**config.mk**
```make
export PLATFORM = asap7
export DESIGN_NAME = aes_key_sched_ctrl
export DESIGN_NICKNAME = d
export VERILOG_FILES = /design/src/rtl/aes_key_sched_ctrl.sv
export SDC_FILE = /design/constraint.sdc
export NUM_CORES = 2
export LEC_CHECK = 0
export BUFFER_PORTS_ARGS = -buffer_cell BUFx2_ASAP7_75t_R
export CORE_AREA = 0.8 0.8 56.7 56.9
export CORNER = WC
export DETAILED_ROUTE_END_ITERATION = 7
export DIE_AREA = 0 0 57.5 57.7
export SYNTH_ARGS = -nofsm -noshare
export SYNTH_HDL_FRONTEND = slang
export SYNTH_SLANG_ARGS = --single-unit
```
**constraint.sdc**
```tcl
# times in ps, capacitances in fF
create_clock -name clk_i -period 1050 [get_ports clk_i]
set_input_delay 105 -clock clk_i [delete_from_list [all_inputs] [get_ports clk_i]]
set_output_delay 105 -clock clk_i [all_outputs]
set_load 10 [all_outputs]
```
**src/rtl/aes_key_sched_ctrl.sv**
```systemverilog
// Sequencer and round-key bank for the pipelined AES-128 key expander: accepts a key,
// waits out the expander latency, snapshots the schedule and serves round keys on request.
module aes_key_sched_ctrl #(
    parameter int WIDTH       = 128,
    parameter int NR          = 10,
    parameter int EXP_LATENCY = 10
) (
    input  logic                clk_i,
    input  logic                rst_n_i,
    input  logic                key_load_i,
    input  logic [WIDTH-1:0]    key_i,
    output logic                key_ready_o,
    input  logic                key_clear_i,
    input  logic                cipher_busy_i,
    output logic [WIDTH-1:0]    exp_key_o,
    input  logic [NR*WIDTH-1:0] exp_rk_i,
    output logic                keys_valid_o,
    input  logic                rk_req_i,
    input  logic [3:0]          rk_idx_i,
    output logic                rk_valid_o,
    output logic [WIDTH-1:0]    rk_o,
    output logic                rk_err_o
);

    localparam int CNT_W = (EXP_LATENCY > 0) ? $clog2(EXP_LATENCY + 1) : 1;
    localparam logic [CNT_W-1:0] CNT_LOAD = CNT_W'(EXP_LATENCY);
    localparam logic [4:0] MAX_IDX = 5'(NR);

    typedef enum logic [1:0] {
        IDLE,
        WAIT,
        VALID
    } state_t;

    state_t           state;
    state_t           state_next;
    logic [CNT_W-1:0] cnt;
    logic [CNT_W-1:0] cnt_next;
    logic             accept;
    logic             capture;
    logic             rd_ok;
    logic [WIDTH-1:0] bank [0:NR];

    // Ready is also held low while reset is asserted so every output reads 0 in reset.
    assign key_ready_o = rst_n_i && (state != WAIT) && !cipher_busy_i && !key_clear_i;
    assign accept      = key_load_i && key_ready_o;
    assign rd_ok       = keys_valid_o && ({1'b0, rk_idx_i} <= MAX_IDX);

    always_ff @(posedge clk_i or negedge rst_n_i) begin
        if (!rst_n_i) begin
            state <= IDLE;
            cnt   <= '0;
        end else begin
            state <= state_next;
            cnt   <= cnt_next;
        end
    end

    always_comb begin
        state_next = state;
        cnt_next   = cnt;
        capture    = 1'b0;
        if (key_clear_i) begin
            state_next = IDLE;
        end else if (accept) begin
            state_next = WAIT;
            cnt_next   = CNT_LOAD;
        end else if (state == WAIT) begin
            if (cnt == '0) begin
                capture    = 1'b1;
                state_next = VALID;
            end else begin
                cnt_next = cnt - 1'b1;
            end
        end
    end

    always_ff @(posedge clk_i or negedge rst_n_i) begin
        if (!rst_n_i) begin
            exp_key_o    <= '0;
            keys_valid_o <= 1'b0;
            for (int r = 0; r <= NR; r++) begin
                bank[r] <= '0;
            end
        end else if (key_clear_i) begin
            exp_key_o    <= '0;
            keys_valid_o <= 1'b0;
            for (int r = 0; r <= NR; r++) begin
                bank[r] <= '0;
            end
        end else if (accept) begin
            exp_key_o    <= key_i;
            bank[0]      <= key_i;
            keys_valid_o <= 1'b0;
        end else if (capture) begin
            for (int r = 1; r <= NR; r++) begin
                bank[r] <= exp_rk_i[r*WIDTH-1 -: WIDTH];
            end
            keys_valid_o <= 1'b1;
        end
    end

    // Reads look at the bank as it stood before this edge, so re-key/clear/capture races are benign.
    always_ff @(posedge clk_i or negedge rst_n_i) begin
        if (!rst_n_i) begin
            rk_valid_o <= 1'b0;
            rk_err_o   <= 1'b0;
            rk_o       <= '0;
        end else begin
            rk_valid_o <= rk_req_i && rd_ok;
            rk_err_o   <= rk_req_i && !rd_ok;
            if (rk_req_i && rd_ok) begin
                rk_o <= bank[rk_idx_i];
            end
        end
    end

endmodule

```
==> PnR_summary.wiki <==
{| class="wikitable"
! Metric !! Value
|-
| Highest-count cells in the layout ignoring fill and taps || BUFx2, DFFASRHQNx1, TIEHIx1
|-
| Area of the die || 3320 sq um
|-
| Most common cell after layout, fill and taps aside || BUFx2
|-
| TritonCTS clock tree || built
|-
| Cells on Worst Hold Path || 3
|-
| Share of cells above drive strength 1 || 0.486
|-
| Worst reg-to-reg path cell count || 7
|-
| Power Dens Cells || 1820 nW/um^2
|-
| Post-Layout Inst Area || 1560 sq um
|-
| Number of filler instances in the final layout || 14800
|-
| Placed cell areas || 1260 sq um
|-
| Final layout net count || 14900
|-
| Worst-case setup slack after placement || 287 ps
|-
| Worst hold slack across all endpoints || 10.0 ps
|-
| I/O Buffers || 1677
|-
| Min-delay src || exp_rk_i[52]
|-
| Placed insts || 10700
|-
| Post-CTS resize count || 0
|-
| Hold-fix buffers at CTS || 2180
|-
| Maximum number of buffers from clock root to sink || 4
|-
| P_leak || 16100 nW
|-
| Number of vias per cell || 7.69
|-
| Cell count after synthesis || 8861
|-
| Via count of the first global-routing pass || 90600
|-
| Mapped Area || 1230 sq um
|-
| Maximum resistive drop on vdd || 1.57 mV
|-
| Residual antenna-violating net count after detailed routing || 0
|-
| Largest net degree at the start of global routing || 127
|-
| Final setup vio count || 0
|-
| Transition at the pin with the smallest max-transition slack || 354 ps
|-
| Number of buffers inserted by post-CTS setup repair || 0
|-
| Critical path data required time || 1178 ps
|-
| First-pass GRT wire length || 60800 microns
|-
| Horizontal die dimension || 57.5 microns
|-
| Mean routed wirelength per cell || 3.18 microns
|-
| Skew-Pair Late Insertion Delay || 176 ps
|-
| Timing startpoint of the critical path || cnt[0]$_DFFE_PN0P_
|-
| Final worst path period share || 0.829
|-
| Flop2flop setup slack || 180 ps
|-
| Die Span Y || 57.7 microns
|-
| Max-slew headroom || -0.106
|-
| Critical Path Start Type || register
|-
| Diodes inserted || 0
|-
| Reg2reg end || bank[707]$_DFFE_PN0P_
|-
| Count of cell types in the netlist || 28
|-
| Clock transition at path regs || 24 ps
|-
| Via count || 109000
|-
| Weighted congestion reported at the end of routability-driven placement || 0.646
|-
| Hold path endpoint || bank[1204]$_DFFE_PN0P_
|-
| Detailed Place HPWL || 31700 microns
|-
| Number of failing hold endpoints at the final stage || 0
|-
| Number of levels in the clock H-tree || 3
|-
| Post-synthesis sequential area ratio || 0.475
|-
| Unrepaired setup endpoints after global routing || no
|-
| TritonCTS buffer count || 97
|-
| Number of rows in the core area || 207
|-
| Final Total Pwr || 2.84 mW
|-
| #FFs+latches synth || 1544
|-
| Number of DRC violations after detailed routing || 0
|-
| Total negative setup slack || 0 ps
|-
| Type of destination of the critical path || register
|-
| Path class of the lowest-slack min-delay path || input pin to register
|-
| Clock period minus final worst setup slack || 870 ps
|-
| Path type of the worst setup path || register to register
|-
| Worst endpoint data arrival time || 998 ps
|-
| Post-route clock skew || 21.5 ps
|-
| Initial standard-cell utilization of the core || 0.394
|-
| Final count of pins violating max slew || 43
|-
| Total iterations of the first detailed-routing run || 5
|-
| Number of maximum-capacitance constraint violations || 0
|-
| Ports || 1678
|-
| Violated checks || max-slew violations
|-
| CTS sink cnt || 1544
|-
| Layout overhead on the synthesized area || 26.4%
|-
| Total Routing Usage GR || 0.152
|-
| Final cell count without fillers || 14200
|-
| Root buffer cell || BUFx16f
|-
| Total wirelength of the detailed-routed design || 45000 microns
|-
| Start of the worst register-to-register path || cnt[0]$_DFFE_PN0P_
|-
| PnR worst setup slack || 180 ps
|-
| Share of the core filled with cells || 0.498
|-
| Core area || 3120 sq um
|-
| Number of violations reported at the end of detailed-routing iteration 0 || 3878
|-
| Gr ovfl total || 0
|-
| Mapped Avg Cell Area || 0.139 sq um
|-
| Status || finished, violations left
|-
| Upper clock frequency limit || 1150 MHz
|-
| Critical path fanouts, max || 101
|-
| Yosys synthesis warning count || 1
|}
-- critical path, stage by stage (launching register included) --
cell         delay (ps)
DFFASRHQNx1         103
AND3x2               58
AND2x4               83
BUFx6f              106
BUFx5               128
BUFx5               122
AO32x1               72
BUFx2                33
-- how the worst max path moves through the flow --
stage	end	cells after the start
floorplan	exp_key_o[10]$_DFFE_PN0P_	8
global placement	bank[318]$_DFFE_PN0P_	6
detailed placement	bank[317]$_DFFE_PN0P_	6
CTS	bank[317]$_DFFE_PN0P_	7
global route	bank[318]$_DFFE_PN0P_	7
finish	bank[707]$_DFFE_PN0P_	7
-- Yosys cell counts --
cell         instances  area, sq um
XOR2x2               1        0.160
BUFx3             1006         88.0
NOR2x2               1        0.146
BUFx6f              21         3.06
OA22x2             256         37.3
AND2x2             643         56.2
OA211x2            138         16.1
OR3x1                1       0.0875
BUFx2             1027         74.9
BUFx12f            101         26.5
OR4x1                1        0.102
OA21x2             121         12.3
XNOR2x2              1        0.160
AND3x1               2        0.175
AND4x1               1        0.102
NAND2x1              6        0.525
AO21x1             779         68.1
DFFASRHQNx1       1544          585
TIEHIx1              1       0.0437
OAI21x1            120         14.0
AO22x1               1        0.131
INVx2                1       0.0583
NOR2x1               2        0.175
AOI22x1            128         18.7
INVx1             1545         67.6
AO32x1            1280          149
AND3x2               2        0.204
OR2x2              131         11.5
-- cell type report --
type	instances	area, sq um	share of cell area
Clock inverter	26	4.16	0.00267
Tap cell	623	18.2	0.0117
Timing Repair Buffer	5107	378	0.243
Inverter	1546	67.8	0.0436
Tie cell	1544	67.5	0.0434
Sequential cell	1544	585	0.376
Clock buffer	148	49.2	0.0316
Multi-Input combinational cell	3615	386	0.248
-- power breakdown --
group          leakage [nW]  internal [mW]  switching, mW
combinational         12100          0.274          0.353
sequential             2930          0.818         0.0233
clock                  1130          0.830          0.524
total                 16100           1.92          0.900
-- cells by family after synthesis --
family / synth area share
buffers and inverters: 0.211
XOR/XNOR: 0.000261
AO/OA/AOI/OAI: 0.257
AND/OR/NAND/NOR: 0.0562
other: 0.0000355
flip-flops: 0.475
-- per-layer routing --
metal / up-vias / routed length, microns / track usage
M1: 36500 / - / -
M2: 57600 / 13000 / 0.336
M3: 13100 / 20400 / 0.284
M4: 1651 / 8930 / 0.0813
M5: 26 / 2500 / 0.0548
M6: 4 / 45 / 0.000822
M7: - / 31 / 0.000941
-- sequential cells by signal, indices dropped and copies added (netlist names) --
signal,flops
exp_key_o,128
bank,1280
rk_valid_o,1
rk_err_o,1
cnt,4
state,2
rk_o,128
No activity file was read; power rests on OpenSTA's default activity.
